File: config.mk
export PLATFORM = asap7
export DESIGN_NAME = combat_referee
export DESIGN_NICKNAME = d
export VERILOG_FILES = /design/src/rtl/combat_pkg.sv /design/src/rtl/combat_referee_knock_timer.sv /design/src/rtl/combat_referee.sv
export SDC_FILE = /design/constraint.sdc
export NUM_CORES = 1
export LEC_CHECK = 0
export BUFFER_PORTS_ARGS = -buffer_cell BUFx4_ASAP7_75t_R
export CAP_MARGIN = 40
export CORE_MARGIN = 1
export CORE_UTILIZATION = 59
export CORNER = TC
export DETAILED_ROUTE_END_ITERATION = 8
export PLACE_DENSITY_LB_ADDON = 0.08
export SLEW_MARGIN = 40
export SYNTH_ARGS = -nofsm -noshare
export SYNTH_HDL_FRONTEND = slang
export SYNTH_SLANG_ARGS = --single-unit
File: constraint.sdc
# times in ps, capacitances in fF
create_clock -name Clk -period 740 [get_ports Clk]
set_input_delay 74 -clock Clk [delete_from_list [all_inputs] [get_ports Clk]]
set_output_delay 74 -clock Clk [all_outputs]
set_load 2 [all_outputs]
File: src/rtl/combat_pkg.sv
// Shared types and default constants for the combat referee.
//   back_code_t  : per-victim stun code driven onto back1/back2
//   game_state_t : referee match state
package combat_pkg;

  typedef enum logic [1:0] {
    BACK_NONE  = 2'd0,
    BACK_BLOCK = 2'd1,
    BACK_KNOCK = 2'd2
  } back_code_t;

  typedef enum logic [1:0] {
    IDLE  = 2'd0,
    FIGHT = 2'd1,
    OVER  = 2'd2
  } game_state_t;

  localparam int HP_MAX_DEF       = 100;
  localparam int KICK_DMG_DEF     = 15;
  localparam int PUNCH_DMG_DEF    = 10;
  localparam int HIT_RANGE_DEF    = 60;
  localparam int KNOCK_FRAMES_DEF = 12;
  localparam int BLOCK_FRAMES_DEF = 6;

endpackage

File: src/rtl/combat_referee_knock_timer.sv
// knock_timer: per-victim stun timer.
// Ports:
//   clk_i, rst_i       clock, synchronous active-high reset
//   frame_en_i         frame strobe; state only moves on it
//   clr_i              drop any running stun (match over)
//   load_i, code_i     start a stun of the given kind
//   dir_i              1 = push right, 0 = push left (latched at load)
//   back_o             current stun code, BACK_NONE when idle
//   stand_left_o/right_o  latched push direction while stunned
//   busy_o             stun active (victim invulnerable, cannot attack)
module knock_timer
  import combat_pkg::*;
#(
  parameter int KNOCK_LEN = KNOCK_FRAMES_DEF,
  parameter int BLOCK_LEN = BLOCK_FRAMES_DEF
) (
  input  logic       clk_i,
  input  logic       rst_i,
  input  logic       frame_en_i,
  input  logic       clr_i,
  input  logic       load_i,
  input  back_code_t code_i,
  input  logic       dir_i,
  output back_code_t back_o,
  output logic       stand_left_o,
  output logic       stand_right_o,
  output logic       busy_o
);

  logic [3:0] cnt_q;
  back_code_t code_q;
  logic       left_q, right_q;

  // The code is dropped on the same frame the count reaches zero, so the
  // stun is visible for exactly the loaded number of frames.
  always_ff @(posedge clk_i) begin
    if (rst_i) begin
      cnt_q   <= '0;
      code_q  <= BACK_NONE;
      left_q  <= 1'b0;
      right_q <= 1'b0;
    end else if (frame_en_i) begin
      if (clr_i) begin
        cnt_q   <= '0;
        code_q  <= BACK_NONE;
        left_q  <= 1'b0;
        right_q <= 1'b0;
      end else if (load_i) begin
        cnt_q   <= (code_i == BACK_BLOCK) ? 4'(BLOCK_LEN) : 4'(KNOCK_LEN);
        code_q  <= code_i;
        left_q  <= ~dir_i;
        right_q <= dir_i;
      end else if (cnt_q != 4'd0) begin
        cnt_q <= cnt_q - 4'd1;
        if (cnt_q == 4'd1) begin
          code_q  <= BACK_NONE;
          left_q  <= 1'b0;
          right_q <= 1'b0;
        end
      end
    end
  end

  assign back_o        = code_q;
  assign stand_left_o  = left_q;
  assign stand_right_o = right_q;
  assign busy_o        = (cnt_q != 4'd0);

endmodule

File: src/rtl/combat_referee.sv
// combat_referee: judges hits between two fighters once per frame and keeps
// health and win state.
// Ports:
//   Clk, Reset                 clock, synchronous active-high reset
//   frame_en                   one-clock frame strobe; everything advances on it
//   start                      leaves IDLE
//   kick/fight/dodge_p1,_p2    action flags
//   BallX_p1, BallX_p2, near_y fighter positions / vertical reach
//   back1, back2               0 none, 1 block-stun, 2 knockback
//   stand_left/right1,2        push direction while stunned
//   hp1, hp2                   health
//   p1win, p2win               latched result (both = draw)
module combat_referee
  import combat_pkg::*;
#(
  parameter int HP_MAX       = HP_MAX_DEF,
  parameter int KICK_DMG     = KICK_DMG_DEF,
  parameter int PUNCH_DMG    = PUNCH_DMG_DEF,
  parameter int HIT_RANGE    = HIT_RANGE_DEF,
  parameter int KNOCK_FRAMES = KNOCK_FRAMES_DEF,
  parameter int BLOCK_FRAMES = BLOCK_FRAMES_DEF
) (
  input  logic       Clk,
  input  logic       Reset,
  input  logic       frame_en,
  input  logic       start,
  input  logic       kick_p1,
  input  logic       fight_p1,
  input  logic       dodge_p1,
  input  logic       kick_p2,
  input  logic       fight_p2,
  input  logic       dodge_p2,
  input  logic [9:0] BallX_p1,
  input  logic [9:0] BallX_p2,
  input  logic       near_y,
  output logic [1:0] back1,
  output logic [1:0] back2,
  output logic       stand_left1,
  output logic       stand_right1,
  output logic       stand_left2,
  output logic       stand_right2,
  output logic [6:0] hp1,
  output logic [6:0] hp2,
  output logic       p1win,
  output logic       p2win
);

  game_state_t state_q;
  logic [6:0]  hp1_q, hp2_q, hp1_d, hp2_d;
  logic        atk1_prev_q, atk2_prev_q;
  logic        p1win_q, p2win_q;

  logic        atk1, atk2, start1, start2;
  logic        busy1, busy2, hit1, hit2;
  logic [9:0]  dx;
  logic        in_range, game_over, tmr_clr;
  logic [6:0]  dmg1, dmg2;
  back_code_t  back1_c, back2_c, code1, code2;

  assign dx       = (BallX_p1 >= BallX_p2) ? (BallX_p1 - BallX_p2) : (BallX_p2 - BallX_p1);
  assign in_range = near_y && (dx <= 10'(HIT_RANGE));

  // Attack starts are edges against last frame's combined kick|fight.
  assign atk1   = kick_p1 | fight_p1;
  assign atk2   = kick_p2 | fight_p2;
  assign start1 = atk1 & ~atk1_prev_q;
  assign start2 = atk2 & ~atk2_prev_q;

  // Either fighter being stunned blocks both directions of attack, so a
  // simultaneous trade only happens when both are free.
  assign hit1 = (state_q == FIGHT) && start1 && in_range && !busy1 && !busy2;
  assign hit2 = (state_q == FIGHT) && start2 && in_range && !busy1 && !busy2;

  assign dmg1  = kick_p1 ? 7'(KICK_DMG) : 7'(PUNCH_DMG);
  assign dmg2  = kick_p2 ? 7'(KICK_DMG) : 7'(PUNCH_DMG);
  assign code1 = dodge_p1 ? BACK_BLOCK : BACK_KNOCK;
  assign code2 = dodge_p2 ? BACK_BLOCK : BACK_KNOCK;

  always_comb begin
    hp1_d = hp1_q;
    hp2_d = hp2_q;
    if (hit2 && !dodge_p1) hp1_d = (hp1_q > dmg2) ? (hp1_q - dmg2) : 7'd0;
    if (hit1 && !dodge_p2) hp2_d = (hp2_q > dmg1) ? (hp2_q - dmg1) : 7'd0;
  end

  assign game_over = (state_q == FIGHT) && ((hp1_d == 7'd0) || (hp2_d == 7'd0));
  // Stuns are dropped as the match ends so back* is already 0 in OVER.
  assign tmr_clr   = (state_q == OVER) || game_over;

  always_ff @(posedge Clk) begin
    if (Reset) begin
      state_q     <= IDLE;
      hp1_q       <= 7'(HP_MAX);
      hp2_q       <= 7'(HP_MAX);
      atk1_prev_q <= 1'b0;
      atk2_prev_q <= 1'b0;
      p1win_q     <= 1'b0;
      p2win_q     <= 1'b0;
    end else if (frame_en) begin
      atk1_prev_q <= atk1;
      atk2_prev_q <= atk2;
      case (state_q)
        IDLE: if (start) state_q <= FIGHT;
        FIGHT: begin
          hp1_q <= hp1_d;
          hp2_q <= hp2_d;
          if (game_over) begin
            state_q <= OVER;
            p1win_q <= (hp2_d == 7'd0);
            p2win_q <= (hp1_d == 7'd0);
          end
        end
        default: state_q <= OVER;
      endcase
    end
  end

  knock_timer #(.KNOCK_LEN(KNOCK_FRAMES), .BLOCK_LEN(BLOCK_FRAMES)) u_tmr1 (
    .clk_i(Clk), .rst_i(Reset), .frame_en_i(frame_en), .clr_i(tmr_clr),
    .load_i(hit2), .code_i(code1), .dir_i(BallX_p1 >= BallX_p2),
    .back_o(back1_c), .stand_left_o(stand_left1), .stand_right_o(stand_right1),
    .busy_o(busy1)
  );

  knock_timer #(.KNOCK_LEN(KNOCK_FRAMES), .BLOCK_LEN(BLOCK_FRAMES)) u_tmr2 (
    .clk_i(Clk), .rst_i(Reset), .frame_en_i(frame_en), .clr_i(tmr_clr),
    .load_i(hit1), .code_i(code2), .dir_i(BallX_p2 >= BallX_p1),
    .back_o(back2_c), .stand_left_o(stand_left2), .stand_right_o(stand_right2),
    .busy_o(busy2)
  );

  assign back1 = back1_c;
  assign back2 = back2_c;
  assign hp1   = hp1_q;
  assign hp2   = hp2_q;
  assign p1win = p1win_q;
  assign p2win = p2win_q;

endmodule

File: asap7_excerpts/config.mk
# From asap7/config.mk (excerpt)
# The design's config.mk overrides what is set with ?=.
export DONT_USE_CELLS          = *x1p*_ASAP7* *xp*_ASAP7*
export DONT_USE_CELLS          += SDF* ICG*
export IO_PLACER_H             ?= M4
export IO_PLACER_V             ?= M5
export MIN_ROUTING_LAYER       ?= M2
export MIN_CLK_ROUTING_LAYER   ?= M4
export MAX_ROUTING_LAYER       ?= M7
File: asap7_excerpts/tech.lef
# From asap7/lef/asap7_tech_1x_201209.lef (excerpt)
LAYER M1
  TYPE ROUTING ;
  DIRECTION VERTICAL ;
  PITCH 0.036 ;
  WIDTH 0.018 ;
END M1
LAYER M2
  TYPE ROUTING ;
  DIRECTION HORIZONTAL ;
  WIDTH 0.018 ;
  PITCH 0.045 0.036 ;
END M2
LAYER M3
  TYPE ROUTING ;
  DIRECTION VERTICAL ;
  PITCH 0.036 ;
  WIDTH 0.018 ;
END M3
LAYER M4
  TYPE ROUTING ;
  DIRECTION HORIZONTAL ;
  PITCH 0.048 ;
  WIDTH 0.024 ;
END M4
LAYER M5
  TYPE ROUTING ;
  DIRECTION VERTICAL ;
  PITCH 0.048 ;
  WIDTH 0.024 ;
END M5
LAYER M6
  TYPE ROUTING ;
  DIRECTION HORIZONTAL ;
  PITCH 0.064 ;
  WIDTH 0.032 ;
END M6
LAYER M7
  TYPE ROUTING ;
  DIRECTION VERTICAL ;
  PITCH 0.064 ;
  WIDTH 0.032 ;
  TYPE ROUTING ;
  DIRECTION VERTICAL ;
END M7
# From asap7/lef/asap7sc7p5t_28_R_1x_220121a.lef (excerpt)
SITE asap7sc7p5t
  CLASS CORE ;
  SIZE 0.054 BY 0.270 ;
END asap7sc7p5t
File: asap7_excerpts/setRC.tcl
# From asap7/setRC.tcl (excerpt)
# kohm/um and fF/um, for estimates until the routed wires are extracted.
set_layer_rc -layer M2 -resistance 4.62311E-02 -capacitance 1.84542E-01
set_layer_rc -layer M3 -resistance 3.63251E-02 -capacitance 1.53955E-01
set_layer_rc -layer M4 -resistance 2.03083E-02 -capacitance 1.89434E-01
set_layer_rc -layer M5 -resistance 1.93005E-02 -capacitance 1.71593E-01
set_layer_rc -layer M6 -resistance 1.18619E-02 -capacitance 1.76146E-01
set_layer_rc -layer M7 -resistance 1.25311E-02 -capacitance 1.47030E-01
set_wire_rc -signal -resistance 3.23151E-02 -capacitance 1.73323E-01
set_wire_rc -clock -resistance 5.13971E-02 -capacitance 1.44549E-01
File: asap7_excerpts/cells.lib
/* An excerpt, not the whole library; the values are those that the flow read. It holds, for a
   selection of cell families, the type with the most instances after synthesis of the first run.
   Some cells of the worst setup path after synthesis of the first run are included. Some of that
   path's arcs have their delay table, in full. Further tables are examples, with their first few
   index points only. All files have the units and conditions of the first. Other cells, attributes
   and tables are omitted. */
/* asap7/lib/NLDM/asap7sc7p5t_INVBUF_RVT_TT_nldm_220122.lib.gz */
library (asap7sc7p5t_INVBUF_RVT_TT_nldm_211120) {
  delay_model : table_lookup;
  capacitive_load_unit (1,ff);
  leakage_power_unit : "1pW";
  time_unit : "1ps";
  voltage_unit : "1V";
  input_threshold_pct_fall : 50;
  input_threshold_pct_rise : 50;
  nom_temperature : 25;
  nom_voltage : 0.7;
  output_threshold_pct_fall : 50;
  output_threshold_pct_rise : 50;
  slew_lower_threshold_pct_fall : 10;
  slew_lower_threshold_pct_rise : 10;
  slew_upper_threshold_pct_fall : 90;
  slew_upper_threshold_pct_rise : 90;
  operating_conditions (PVT_0P7V_25C) {
    process : 1;
    temperature : 25;
    voltage : 0.7;
  }
  lu_table_template (delay_template_7x7_x1) {
    variable_1 : input_net_transition;
    variable_2 : total_output_net_capacitance;
  }
  cell (BUFx12f_ASAP7_75t_R) {
    area : 0.26244;
    pin (Y) {
      direction : output;
      function : "A";
      timing () {
        related_pin : "A";
        timing_sense : positive_unate;
        timing_type : combinational;
        cell_fall (delay_template_7x7_x1) {
          index_1 ("5, 10, 20, 40, 80, 160, 320");
          index_2 ("5.76, 11.52, 23.04, 46.08, 92.16, 184.32, 368.64");
          values ( \
            "16.2531, 18.6136, 22.5512, 29.5339, 42.7988, 68.9533, 121.104", \
            "18.1214, 20.4883, 24.4453, 31.4325, 44.7167, 70.8636, 122.995", \
            "21.6225, 23.9807, 27.9103, 34.9016, 48.1752, 74.3416, 126.496", \
            "27.5888, 30.0249, 34.0631, 41.1239, 54.4568, 80.5981, 132.747", \
            "35.7581, 38.3931, 42.6129, 49.87, 63.2443, 89.4197, 141.538", \
            "46.9161, 49.8208, 54.4359, 61.9201, 75.4442, 101.596, 153.748", \
            "62.2664, 65.6266, 70.7808, 78.7848, 92.6449, 118.666, 170.649" \
          );
        }
      }
    }
    pin (A) {
      direction : input;
      capacitance : 2.34288;
    }
  }
  cell (INVx1_ASAP7_75t_R) {
    area : 0.04374;
    leakage_power () {
      value : 51.1588;
    }
    pin (Y) {
      direction : output;
      function : "!A";
    }
    pin (A) {
      direction : input;
      capacitance : 0.619928;
    }
  }
}
/* asap7/lib/NLDM/asap7sc7p5t_SEQ_RVT_TT_nldm_220123.lib */
library (asap7sc7p5t_SEQ_RVT_TT_nldm_220123) {
  power_lut_template (passive_power_template_7x1) {
    variable_1 : input_transition_time;
  }
  cell (DFFHQNx1_ASAP7_75t_R) {
    area : 0.2916;
    leakage_power () {
      value : 229.737;
    }
    pin (QN) {
      direction : output;
      function : "IQN";
    }
    pin (CLK) {
      direction : input;
      capacitance : 0.474736;
      internal_power () {
        when : "(!D * !QN)";
        fall_power (passive_power_template_7x1) {
          index_1 ("5, 10");
          values ( \
            "0.573837, 0.570405" \
          );
        }
      }
    }
    pin (D) {
      direction : input;
      capacitance : 0.558822;
    }
    ff (IQN,IQNN) {
      clocked_on : "CLK";
      next_state : "!D";
    }
  }
}
/* asap7/lib/NLDM/asap7sc7p5t_SIMPLE_RVT_TT_nldm_211120.lib.gz */
library (asap7sc7p5t_SIMPLE_RVT_TT_nldm_211120) {
  lu_table_template (delay_template_7x7_x1) {
    variable_1 : input_net_transition;
    variable_2 : total_output_net_capacitance;
  }
  power_lut_template (power_template_7x7_x1) {
    variable_1 : input_transition_time;
    variable_2 : total_output_net_capacitance;
  }
  cell (NAND2x1_ASAP7_75t_R) {
    area : 0.08748;
    leakage_power () {
      value : 91.2355;
    }
    pin (Y) {
      direction : output;
      function : "(!A) + (!B)";
      internal_power () {
        related_pin : "B";
        rise_power (power_template_7x7_x1) {
          index_1 ("5, 10");
          index_2 ("0.72, 1.44, 2.88");
          values ( \
            "0.193895, 0.201608, 0.207855", \
            "0.186267, 0.19231, 0.1993" \
          );
        }
      }
    }
    pin (A) {
      direction : input;
      capacitance : 0.990183;
    }
    pin (B) {
      direction : input;
      capacitance : 0.990331;
    }
  }
  cell (NAND3x1_ASAP7_75t_R) {
    area : 0.16038;
    pin (Y) {
      direction : output;
      function : "(!A) + (!B) + (!C)";
      timing () {
        related_pin : "A";
        timing_sense : negative_unate;
        timing_type : combinational;
        cell_rise (delay_template_7x7_x1) {
          index_1 ("5, 10, 20, 40, 80, 160, 320");
          index_2 ("0.72, 1.44, 2.88, 5.76, 11.52, 23.04, 46.08");
          values ( \
            "9.71966, 12.912, 18.8652, 30.5001, 53.3119, 98.8595, 189.72", \
            "11.3583, 14.5689, 20.5383, 32.164, 55.0743, 100.603, 191.537", \
            "14.7133, 18.0417, 23.9237, 35.6687, 58.6012, 104.261, 195.142", \
            "19.5648, 24.0707, 31.2752, 42.906, 65.9822, 111.641, 202.353", \
            "26.5567, 32.7135, 42.4809, 57.1738, 81.1488, 126.105, 217.32", \
            "37.1159, 45.3909, 58.5854, 78.8915, 109.682, 156.915, 247.111", \
            "53.4561, 64.2984, 82.1594, 109.106, 151.982, 214.241, 308.337" \
          );
        }
      }
    }
    pin (A) {
      direction : input;
      capacitance : 1.29358;
    }
    pin (B) {
      direction : input;
      capacitance : 1.26033;
    }
    pin (C) {
      direction : input;
      capacitance : 1.208;
    }
  }
}
After elaboration in Yosys (flattened, before gate mapping)
Index checks and enable logic that the tools add are counted.

storage, ports and cells
  register bits after elaboration = 36

operators by class
  add/sub/neg operators = 6
  order comparisons = 5
  equality and inequality tests = 8
  mux-type cells = 40
  bitwise operators = 8
  reductions and logical operators = 34

operators by type and width
  kind                                                             count
  2-to-1 mux 4 bit                                                 8
  2-to-1 mux 7 bit                                                 4
  2-to-1 mux 2 bit                                                 12
  greater-or-equal comparator 10 bit                               2
  subtractor 10 bit                                                2
  greater-than comparator 7 x 4 -> 1 bit                           2
  logical NOT 7 bit                                                2
  subtractor 7 x 4 -> 7 bit                                        2
  logical AND 1 bit                                                12
  2-to-1 mux 1 bit                                                 12
  AND reduction 3 bit                                              4
  nonzero test 3 bit                                               4
  less-or-equal comparator 10 x 6 -> 1 bit, second input constant  1
  2-to-1 mux 10 bit                                                1
  equality test 4 x 1 -> 1 bit, second input constant              2
  nonzero test 4 bit                                               2
  subtractor 4 x 1 -> 4 bit, second input constant                 2
  equality test 2 x 1 -> 1 bit, second input constant              3
  2-to-1 mux 3 bit                                                 2
  AND reduction 2 bit                                              3
  logical NOT 1 bit                                                4
  != test 2 bit, second input constant                             2
  inverter 1 bit                                                   4
  one-hot mux 2 bit (2 select lines)                               1
  other kinds (5)                                                  8

Depth between registers and ports, before layout
Gate-level depths: netlist of the first run.

  depth in word-level cells = 15
  depth in mapped cells = 18

Hierarchy
From an unflattened synthesis of the first run, not the netlist that was laid out.

second synthesis, totals
  cell total of the unflattened synthesis = 460
  area total of the unflattened synthesis = 51.292 µm²

by module, submodules not included
  module          times used  cells each  area an instance (µm²)  seq. area each (µm²)
  combat_referee  1           338         36.887                  5.832
  knock_timer     2           61          7.203                   2.333

Worst setup path after synthesis of the first run
OpenSTA, ideal clock, no wires.

  path kind = in2reg
  start point = input port BallX_p1[0]
  end point = register u_tmr2.cnt_q[0]
  library setup time = 18.1 ps
  data arrival time = 539.8 ps
  path slack = 182.2 ps
  cell stages on the path = 16
  path buffers = 2
  cell sequence = INVx1 > AO21x1 > AO21x1 > AOI21x1 > AO21x2 > BUFx12f > OA211x2 > NOR2x2 > OAI21x1 > NAND3x1 > AO21x1 > AO211x2 > OA221x2 > BUFx6f > AND5x1 > OA21x2

between the ends
  word-level cells in the longest chain between the ends = 15
  elaborated cells between the ends (all ways) = 25

RTL lines
  element                                                                  RTL line                                    text
  start, declared                                                          combat_referee.sv:33                        input logic [9:0] BallX_p1,
  subtractor 10 bit or greater-or-equal comparator 10 bit (tied branches)  combat_referee.sv:60                        assign dx = (BallX_p1 >= BallX_p2) ? (BallX_p1 - BallX_p2) : (BallX_p2 - BallX_p1);
  2-to-1 mux 10 bit (*)                                                    combat_referee.sv:60
  less-or-equal comparator 10 x 6 -> 1 bit (*)                             combat_referee.sv:61                        assign in_range = near_y && (dx <= 10'(HIT_RANGE));
  logical AND 1 bit (*)                                                    combat_referee.sv:61
  logical AND 1 bit (on tied branches) (3 in series)                       combat_referee.sv:72, combat_referee.sv:71
  logical AND 1 bit (on tied branches)                                     combat_referee.sv:82, combat_referee.sv:83
  2-to-1 mux 7 bit (on tied branches)                                      combat_referee.sv:82, combat_referee.sv:83
  logical NOT 7 bit                                                        combat_referee.sv:86                        assign game_over = (state_q == FIGHT) && ((hp1_d == 7'd0) || (hp2_d == 7'd0));
  logical OR 1 bit                                                         combat_referee.sv:86
  logical AND 1 bit                                                        combat_referee.sv:86
  logical OR 1 bit                                                         combat_referee.sv:88                        assign tmr_clr = (state_q == OVER) || game_over;
  nonzero test 3 bit (no source line)                                      -
  AND reduction 2 bit (no source line)                                     -
  end signal, assigned                                                     combat_referee_knock_timer.sv:49            cnt_q <= (code_i == BACK_BLOCK) ? 4'(BLOCK_LEN) : 4'(KNOCK_LEN);
  end signal, assigned                                                     combat_referee_knock_timer.sv:54            cnt_q <= cnt_q - 4'd1;
  end, declared                                                            combat_referee_knock_timer.sv:30            logic [3:0] cnt_q;

Every way passes the cells marked *; elsewhere a longest branch is shown, timed or not.
A chain may end at the register's enable or synchronous reset.

Worst setup path after layout of the first run
  start point = input port BallX_p1[0]
  end point = register u_tmr1.cnt_q[0]

between the ends
  word-level cells in the longest chain between the ends = 15
  elaborated cells between the ends (all ways) = 25

RTL lines
  element                                                                  RTL line
  subtractor 10 bit or greater-or-equal comparator 10 bit (tied branches)  combat_referee.sv:60
  2-to-1 mux 10 bit (*)                                                    combat_referee.sv:60
  less-or-equal comparator 10 x 6 -> 1 bit (*)                             combat_referee.sv:61
  logical AND 1 bit (*)                                                    combat_referee.sv:61
  logical AND 1 bit (on tied branches) (3 in series)                       combat_referee.sv:72, combat_referee.sv:71
  logical AND 1 bit (on tied branches)                                     combat_referee.sv:82, combat_referee.sv:83
  2-to-1 mux 7 bit (on tied branches)                                      combat_referee.sv:82, combat_referee.sv:83
  logical NOT 7 bit                                                        combat_referee.sv:86
  logical OR 1 bit                                                         combat_referee.sv:86
  logical AND 1 bit                                                        combat_referee.sv:86
  logical OR 1 bit                                                         combat_referee.sv:88
  nonzero test 3 bit (no source line)                                      -
  AND reduction 2 bit (no source line)                                     -
  end signal, assigned                                                     combat_referee_knock_timer.sv:49
  end signal, assigned                                                     combat_referee_knock_timer.sv:54
  end, declared                                                            combat_referee_knock_timer.sv:30

Marks and branches as above.

Cells and area after synthesis of the first run, for the excerpt's cell types
cells by type
  cell type         count  total area (µm²)
  INVx1             60     2.624
  DFFHQNx1          36     10.498
  NAND2x1           35     3.062
  NAND3x1           6      0.962
  BUFx12f           1      0.262
  other types (41)  335    37.441
  all cells         473    54.850

Slew, load and delay along the worst setup path after synthesis of the first run
OpenSTA, ideal clock, no wires.

start of the path
  path kind = in2reg
  arrival at the input port = 74.0 ps

arcs
  cell type  arc    transitions  slew at the input (ps)  fanout  load (fF)  arc delay (ps)  output arrival (ps)
  INVx1      A->Y   fall->rise   0.0                     6       5.37       23.7            97.7
  AO21x1     A2->Y  rise->rise   49.0                    4       2.63       35.0            132.6
  AO21x1     A1->Y  rise->rise   27.7                    2       1.65       25.5            158.1
  AOI21x1    A1->Y  rise->fall   19.1                    4       2.71       18.4            176.5
  AO21x2     A2->Y  fall->fall   25.0                    5       4.80       36.7            213.3
  BUFx12f    A->Y   fall->fall   22.4                    10      7.83       23.2            236.4
  OA211x2    C->Y   fall->fall   10.1                    1       2.04       40.4            276.8
  NOR2x2     B->Y   fall->rise   17.7                    2       1.82       12.7            289.6
  OAI21x1    B->Y   rise->fall   15.2                    10      8.75       34.6            324.2
  NAND3x1    A->Y   fall->rise   58.4                    6       4.80       45.1            369.3
  AO21x1     B->Y   rise->rise   55.5                    1       0.89       25.6            394.8
  AO211x2    A1->Y  rise->rise   12.5                    4       3.13       33.8            428.6
  OA221x2    B1->Y  rise->rise   20.5                    3       2.81       28.5            457.1
  BUFx6f     A->Y   rise->rise   18.1                    10      4.89       20.8            477.8
  AND5x1     D->Y   rise->rise   11.6                    1       0.58       40.4            518.2
  OA21x2     A2->Y  rise->rise   15.8                    1       0.56       21.5            539.8

at the end point
  data arrival time = 539.8 ps
  required time = 721.9 ps
  path slack = 182.2 ps

==> results_dict.tcl, run 1 <==
set metrics [dict create \
    n_antenna_cell 0 \
    ioPinCount 55 \
    place_congestion 0.5732 \
    m3_length_um 513 \
    die_h_um 11.64 \
    syn2layout_area_growth_pct 11.59 \
    synth_top_area_share_pct 19.14 \
    hp-start "Reset" \
    hold_depth 2 \
    vdd_drop_max_mv 0.9362 \
    startpoint_type "primary input" \
    ys.flop_type "DFFHQNx1" \
    max_stage_delay_ps 80 \
    r2r_setup_slack_ps 199 \
    tritoncts "done" \
    critPathTopFamily "compound AO/OA/AOI/OAI gates" \
    r2r_cells 14 \
    async_flop_share_pct 0 \
    fmax_mhz 1602 \
    ys_warn_count 1 \
    finalSetupTns_ps 0 \
    wl_m2_um 459 \
    coreArea_um2 90.83 \
    power.leakage_nw 55.85 \
    hold_viol 0 \
    avgSynthCellArea_um2 0.1160 \
    cp.required_ps 780 \
    worst_slack_ps 115.7 \
    wl_per_cell_um 1.887 \
    grt_max_degree 30 \
    critPathKind "primary input to flip-flop" \
    crit_chain "BUFx4 -> INVx1 -> AO21x1 -> AO21x1 -> AOI21x1 -> AO21x2 -> AO21x1 -> AND3x1 -> AOI211x1 -> NAND3x1 -> AO21x1 -> AO211x2 -> OA221x2 -> AND5x1 -> OA21x2" \
    synth_top_cells_by_count "INVx1 (60), DFFHQNx1 (36), NAND2x1 (35)" \
    syn-num-nets 506 \
    nets 548 \
    min_to "state_q[1]" \
    die-area_um2 135.5 \
    ys_ff_latch 36 \
    outcome "complete, no violations" \
    preCtsSetupSlack_ps 66.26 \
    drt_wl_total_mm 1.104 \
    layout-drive-gt1-share_pct 38.06 \
    cp-end-kind "flip-flop" \
    crit_path_max_fanout 21 \
    postCtsSetupBuffers 0 \
    yosysMostFrequentCell "INVx1" \
    synth.distinct_cells 46 \
    critPathMostFrequentCell "AO21x1" \
    antenna_left 0 \
    crit_path_top_delay_cell "NAND3x1" \
    drt_iter0_drc 109 \
    synth_cells 473 \
    yosysSeqAreaShare_pct 19.14 \
    clkLatencyLatePin_ps 54 \
    synth_area_leaders "DFFHQNx1 (19%), NAND2x1 (5.6%), OA21x2 (5.6%)" \
    p_per_area_mw_per_mm2 2979 \
    tightest_slew_ps 171.1 \
    grt_use_total_pct 10.01 \
    root_buffer "BUFx2" \
    htree_levels 2 \
    overflow 0 \
    rsz0062_at_grt "no" \
    power_mw 0.1824 \
    dpl.hpwl_um 872.4 \
    syn-cell-area_um2 54.85 \
    crit_buf_inv 2 \
    period_minus_slack_ps 624.3 \
    holdBufCountCts 0 \
    grt_pass1_wl_mm 1.846 \
    clk_path_buf_depth 2 \
    cts_made_buffers 5 \
    clock_skew_ps 5.973 \
    route.detailed.drc 0 \
    timing.rr.start "hp1[0]" \
    critPathArrivalTime_ps 664 \
    post_cts_resized 0 \
    period_share_pct 84.37 \
    clk_pin_slew_worst_paths_ps 32 \
    die_x_um 11.64 \
    highest_layer "M5" \
    cap_violations 0 \
    slew_headroom_pct 46.53 \
    final_max_slew_viol_count 0 \
    portBuffers 54 \
    wl_m4_um 100 \
    rows 35 \
    synth_top_area_cell "DFFHQNx1" \
    rr_endpoint "u_tmr2.cnt_q[2]" \
    setup_viol 0 \
    start_util_pct 60.39 \
    grt_pass1_vias 4089 \
    vias 4359 \
    hold_class "primary input to flip-flop" \
    firstDrtPassIters 3 \
    viasPerCell 7.451 \
    clkSinkCount 36 \
]
## power by group
group	internal [mW]	switching, mW
sequential	0.0626	0.00466
combinational	0.0399	0.0423
clock	0.0139	0.0191
## flip-flops by register name (all words and copies together), names as in the netlist
signal,flops
u_tmr2.stand_right_o,1
p1win,1
u_tmr1.back_o,2
p2win,1
u_tmr1.stand_right_o,1
state_q,2
u_tmr2.cnt_q,4
atk2_prev_q,1
atk1_prev_q,1
u_tmr1.cnt_q,4
hp1,7
hp2,7
u_tmr2.stand_left_o,1
u_tmr1.stand_left_o,1
u_tmr2.back_o,2
## metal layers
| layer | track usage [%] | vias up |
|---|---|---|
| M5 | 2.051 | 0 |
| M2 | 24.57 | 2369 |
| M4 | 2.572 | 33 |
| M6 | 0 | 0 |
| M7 | 0 | - |
| M3 | 19.42 | 205 |
| M1 | - | 1752 |
## worst max path at each step
stage	start	endpoint	slack (ps)	cells after the start
final	BallX_p1[0]	u_tmr1.cnt_q[0]	116	15
after CTS	BallX_p1[0]	u_tmr1.cnt_q[0]	126	15
after detailed placement	BallX_p1[0]	u_tmr1.cnt_q[0]	66	15
after floorplan	BallX_p1[0]	u_tmr2.cnt_q[0]	182	16
after global routing	BallX_p2[2]	u_tmr2.cnt_q[0]	103	15
after global placement	BallX_p1[0]	u_tmr1.cnt_q[0]	78	15
## cell type report
cell class	count	area, µm²
inverters	61	2.683
repair buffers	54	5.511
flip-flops and latches	36	10.50
well taps	70	2.041
multi-input cells	357	39.83
clock buffers	7	0.6415
fillers	543	29.63
## kinds of logic (layout without fill, tap and decap cells)
kind of cell | count (synthesis) | after routing | share of synthesized area, %
AND/OR/NAND/NOR | 190 | 190 | 32.75
AO/OA/AOI/OAI | 141 | 141 | 32.40
buffers and inverters | 80 | 122 | 8.240
flip-flops | 36 | 36 | 19.14
XOR/XNOR | 17 | 17 | 5.051
adder cells (fa/ha/maj) | 9 | 9 | 2.419
## stage by stage
stage	std cells	area, µm²	hold WS [ps]	util (%)
after floorplan	473	54.85	58.83	-
after global placement	578	60.57	63.08	66.68
after detailed placement	578	60.57	62.45	66.68
after CTS	585	61.21	54.70	67.38
after global routing	585	61.21	55.87	67.38
final	585	61.21	56.21	67.38
## cell usage in the layout, fill, tap and decap left out, types with 9 or more instances in the layout
master and count:
AND3x1 23, DFFHQNx1 36, AND2x2 28, OA21x2 30
XNOR2x2 12, AOI21x1 14, AND4x1 12, BUFx4 54
AND5x1 10, NOR2x1 33, AO31x2 9, OR3x1 22
AO21x1 29, OR2x2 9, INVx1 60, NAND2x1 35
OA211x2 14
Power figures use the tool's default switching activity.
==> run 2: changes to the inputs <==
ABC_AREA = 1   (was unset)
CORE_UTILIZATION = 55   (was 59)
clock period = 505 ps   (was 740 ps; I/O delays follow)
==> run 2 against run 1 <==
Net effect:
- the run now ends with negative setup slack unresolved
- die area up 27%
- clock-buffer cell count unchanged
- critical path depth up 11
- final cell count up 57%
- largest cell class unchanged
==> results_dict.tcl, run 2 <==
set metrics [dict create \
    grt_use_total_pct 11.25 \
    synth_top_area_share_pct 15.51 \
    ys.flop_type "DFFHQNx1" \
    die-area_um2 171.4 \
    fmax_mhz 1825 \
    yosysSeqAreaShare_pct 15.51 \
    layout-drive-gt1-share_pct 44.38 \
    startpoint_type "primary input" \
    critPathArrivalTime_ps 592 \
    cp.required_ps 549 \
    n_antenna_cell 0 \
    firstDrtPassIters 4 \
    coreArea_um2 119.0 \
    tightest_slew_ps 152.2 \
    period_minus_slack_ps 547.9 \
    synth_compound_area_share_pct 29.90 \
    clock_skew_ps 3.252 \
    outcome "finished with violations" \
    final_max_slew_viol_count 0 \
    place_congestion 0.5780 \
    clk_path_buf_depth 2 \
    vdd_drop_max_mv 4.104 \
    synth_cells 623 \
    grt_pass1_wl_mm 2.537 \
    async_flop_share_pct 0 \
    root_buffer "BUFx4" \
    final_cell_mix "BUFx3 (147), INVx1 (93), NOR2x1 (76), OAI21x1 (76), NAND2x1 (51)" \
    cap_violations 0 \
    start_util_pct 56.89 \
    drt_wl_total_mm 1.535 \
    clkSinkCount 36 \
    crit_path_max_fanout 8 \
    p_per_area_mw_per_mm2 5008 \
    hold_viol 0 \
    r2r_setup_slack_ps 22 \
    hold_class "primary input to flip-flop" \
    synth_xor_area_share_pct 3.318 \
    slew_headroom_pct 52.44 \
    synth_area_leaders "DFFHQNx1 (16%), OAI21x1 (13%), NOR2x1 (11%)" \
    final_common_cell "BUFx3" \
    worst_slack_ps -42.94 \
    ioPinCount 55 \
    portBuffers 54 \
    syn2layout_area_growth_pct 39.16 \
    critPathKind "primary input to flip-flop" \
    cp-end-kind "flip-flop" \
    ys_warn_count 1 \
    overflow 0 \
    grt_pass1_vias 5663 \
    rsz0062_at_grt "yes" \
    synth_comb_area_leader "simple AND/OR/NAND/NOR gates" \
    yosysMostFrequentCell "INVx1" \
    violations "negative setup slack" \
    period_share_pct 108.5 \
    grt_max_degree 25 \
    synth_top_cells_by_count "INVx1 (104), NOR2x1 (83), OAI21x1 (76)" \
    wl_per_cell_um 1.676 \
    cts_made_buffers 5 \
    clk_pin_slew_worst_paths_ps 24 \
    setup_viol 18 \
    route.detailed.drc 0 \
    antenna_left 0 \
    die_h_um 13.09 \
    synth_top_area_cell "DFFHQNx1" \
    die_x_um 13.09 \
    vias 5886 \
    avgSynthCellArea_um2 0.1086 \
    whs_ps 20.44 \
    drt_iter0_drc 44 \
    final_area_um2 94.19 \
    rows 40 \
    viasPerCell 6.426 \
    dpl.hpwl_mm 1.279 \
    clkLatencyLatePin_ps 57 \
    nets 868 \
    ys_ff_latch 36 \
    tritoncts "done" \
    htree_levels 2 \
    placed_area_um2 86.85 \
    syn-cell-area_um2 67.68 \
    synth.distinct_cells 33 \
    synthSimpleGateAreaFrac_pct 41.99 \
    synthAdderAreaFrac_pct 0.6032 \
    power.leakage_nw 93.42 \
    syn-num-nets 656 \
]
[run 2: cell count changes after synthesis, sizes merged, moves of 11 or more]
| cell | before | now |
|---|---|---|
| OAI21 | 6 | 76 |
| NOR2 | 34 | 102 |
| NOR3 | 3 | 14 |
| AOI21 | 14 | 46 |
| NAND3 | 6 | 23 |
| NAND2 | 35 | 75 |
| OA211 | 14 | 2 |
| INV | 61 | 108 |
| OR3 | 22 | 7 |
[run 2: cell families after synthesis]
family,after synthesis
buffers and inverters,119
flip-flops,36
XOR/XNOR,14
adder cells (fa/ha/maj),2
AO/OA/AOI/OAI,184
AND/OR/NAND/NOR,268
[run 2: repair_timing]
item,CTS,global route
hold buffers,0,0
pin swaps,70,56
gates cloned,2,0
setup endpoints to repair,18,19
setup buffers,16,13
resized for setup,53,27
[run 2: cell type report]
type	instances	area (µm²)
fill	616	24.79
sequential	36	10.50
inverter	108	5.147
clock inverter	1	0.07290
tap	80	2.333
multi-input combinational	468	52.90
timing repair buffer	216	22.09
clock buffer	7	1.152
[run 2: layer usage]
layer  up-vias  wire length, µm  global-route usage [%]
M3         300              754                   23.17
M6           0                0                       0
M2        3129              607                   27.88
M1        2428                -                       -
M4          29              146                   2.227
M5           0               26                   1.125
M7           -                0                       0
[run 2: worst paths after layout]
check,startpoint,to,cells past startpoint
worst min-delay path,Reset,p2win,2
worst max-delay path,BallX_p2[9],u_tmr2.stand_right_o,26
worst min register to register,u_tmr1.cnt_q[0],u_tmr1.cnt_q[0],1
worst max register to register,state_q[1],u_tmr2.stand_right_o,18
[run 2: report_power, final]
| group | switching, mW | internal (mW) |
|---|---|---|
| logic | 0.143 | 0.136 |
| clock network | 0.0320 | 0.0466 |
| registers | 0.0114 | 0.103 |
[run 2: critical path, stage by stage]
cell and delay, ps:
BUFx12f 12, XNOR2x2 36, INVx2 11, NOR2x2 13
NAND2x2 23, INVx4 11, AOI21x1 20, BUFx3 29
NAND3x1 13, AOI21x1 16, NOR2x1 17, NOR2x2 17
NAND2x2 10, OAI21x1 34, NOR2x2 34, BUFx3 29
NAND2x2 16, OAI21x1 17, NAND3x1 27, NOR3x2 20
OAI21x1 29, NAND3x1 23, OAI21x1 20, BUFx6f 25
OAI21x1 15, NOR2x2 14
[run 2: through the flow]
step / util (%) / worst slack [ps] / TNS, ps / instances / power, mW
final: 79.17 / -42.94 / -622.2 / 916 / 0.4717
after global routing: 79.17 / -59.93 / -887.6 / 916 / 0.4874
after CTS: 76.92 / -39.33 / -574.1 / 903 / 0.4623
after detailed placement: 73.00 / -140.0 / -2395 / 877 / 0.3756
after global placement: 72.99 / -125.9 / -2164 / 877 / 0.3725
after floorplan: - / -119.0 / -1846 / 623 / 0.3070
==> run 3: changes to the inputs <==
CORE_MARGIN = 2   (was 1)
==> run 3 against run 2 <==
Net effect:
- the flow still finishes with violations (negative setup slack)
- combinational power shrank 2%
- largest cell class unchanged
- critical endpoint is now u_tmr2.back_o[0]
- highest routed layer unchanged
- power down 5.4%
- sequential power barely moved
- global-route usage decreased by 2.8 points
==> results_dict.tcl, run 3 (synthesis results as in run 2) <==
set metrics [dict create \
    pwr-share-comb_pct 61.0 \
    grt_max_degree 25 \
    grt_pass1_wl_mm 2.606 \
    route.detailed.drc 0 \
    clk_path_buf_depth 2 \
    fmax_mhz 1823 \
    final_cell_mix "BUFx3 (143), INVx1 (93), NOR2x1 (79)" \
    holdBufCountCts 0 \
    timing.rr.start "hp2[0]" \
    die-area_um2 227.8 \
    whs_ps 20.50 \
    wl_m4_um 168 \
    syn2layout_area_growth_pct 37.12 \
    slew_headroom_pct 57.51 \
    power_mw 0.4461 \
    clkLatencyLatePin_ps 58 \
    final_common_cell "BUFx3" \
    final_max_slew_viol_count 0 \
    period_share_pct 108.6 \
    rows 40 \
    cp-end-kind "flip-flop" \
    hold_class "primary input to flip-flop" \
    critPathLaunch "BallX_p2[5]" \
    critPathArrivalTime_ps 593 \
    power.leakage_nw 91.25 \
    n_antenna_cell 0 \
    nets 863 \
    grt_use_total_pct 8.451 \
    tritoncts "done" \
    viasPerCell 6.491 \
    ioPinCount 55 \
    outcome "finished with violations" \
    final_util_pct 78.00 \
    portBuffers 54 \
    hold_viol 0 \
    firstDrtPassIters 4 \
    crit_path_top_delay_cell "XOR2x2" \
    place_congestion 0.5968 \
    r2r_setup_slack_ps 24 \
    overflow 0 \
    vias 5913 \
    drt_wl_total_mm 1.596 \
    vdd_drop_max_mv 3.052 \
    m3_length_um 765 \
    r2r_cells 18 \
    finalSetupTns_ps -657.4 \
    die_x_um 15.09 \
    startpoint_type "primary input" \
    coreArea_um2 119.0 \
    p_sw_share_pct 40.93 \
    power.internal_mw 0.2634 \
    layout-drive-gt1-share_pct 43.44 \
    max_stage_delay_ps 37 \
    htree_levels 2 \
    crit_path_max_fanout 8 \
    p_per_area_mw_per_mm2 4807 \
    critPathMostFrequentCell "OAI21x1" \
    period_minus_slack_ps 548.5 \
    clkSinkCount 36 \
    cap_violations 0 \
    tightest_slew_ps 136.0 \
    rsz0062_at_grt "yes" \
    wl_m2_um 621 \
    rr_endpoint "u_tmr2.back_o[1]" \
    dp_cells 878 \
    netSwitchingPower_mw 0.1826 \
    setup_viol 18 \
    critPathKind "primary input to flip-flop" \
    cts_made_buffers 5 \
    p_seq_share_pct 25.6 \
    start_util_pct 56.89 \
    die_h_um 15.09 \
    cp.required_ps 550 \
    drt_iter0_drc 94 \
    clock_skew_ps 3.539 \
    root_buffer "BUFx4" \
    antenna_left 0 \
    grt_pass1_vias 5682 \
    instances_no_fill 911 \
    p_clk_share_pct 13.4 \
    worst_slack_ps -43.52 \
    violations "negative setup slack" \
    clk_pin_slew_worst_paths_ps 23 \
    cp-endpoint "u_tmr2.back_o[0]" \
    dpl.hpwl_mm 1.324 \
    wl_per_cell_um 1.752 \
]
## run 3: cell types whose count changed in the layout (fill, tap and decap cells not counted), sizes merged
cell  delta
BUF      -5
## run 3: worst min path at each step
stage / start / endpoint / slack (ps) / cells past startpoint
floorplan: u_tmr1.cnt_q[0] / u_tmr1.cnt_q[0] / 63 / 1
global placement: u_tmr1.cnt_q[0] / u_tmr1.cnt_q[0] / 66 / 1
detailed placement: u_tmr1.cnt_q[0] / u_tmr1.cnt_q[0] / 67 / 1
CTS: Reset / p2win / 20 / 2
global route: Reset / p2win / 20 / 2
finish: Reset / p2win / 21 / 2
## run 3: per-layer routing
layer	vias up	track usage (%)	share of wire, %
M4	39	2.327	11
M7	-	0	0
M3	313	16.89	48
M1	2418	-	-
M2	3143	20.01	39
M5	0	1.569	2.6
M6	0	0	0
## run 3: layout make-up
class                      instances  area [µm²]
inverter                         108       5.118
tap                               80       2.333
clock inverter                     1     0.07290
sequential                        36       10.50
clock buffer                       7      0.7873
fill                             609       26.17
multi-input combinational        468       52.50
timing repair buffer             211       21.49
## run 3: per-stage QoR
stage | area (µm²) | setup WS (ps)
floorplan | 68.07 | -119.0
global placement | 86.75 | -118.5
detailed placement | 86.77 | -129.2
CTS | 91.18 | -40.43
global route | 92.80 | -59.21
finish | 92.80 | -43.52
## run 3: critical path, delay by kind of cell
kind / cells / cell delay, ps
and+or+nand+nor: 11 / 206
AOI/OAI and AO/OA: 8 / 167
buffers and inverters: 5 / 124
xor gates and xnor gates: 1 / 37
## run 3: what timing repair did
item | in CTS | in global routing
setup endpoints to repair | 18 | 20
pin swaps | 61 | 62
gates resized for setup | 50 | 16
setup buffers | 18 | 8
## run 3: power groups by stage
stage                     logic (mW)  registers, mW  clock network [mW]
after floorplan                0.190          0.117                   0
after global placement         0.254          0.117                   0
after detailed placement       0.256          0.118                   0
after CTS                      0.267          0.114              0.0600
after global routing           0.283          0.115              0.0628
final                          0.272          0.114              0.0596
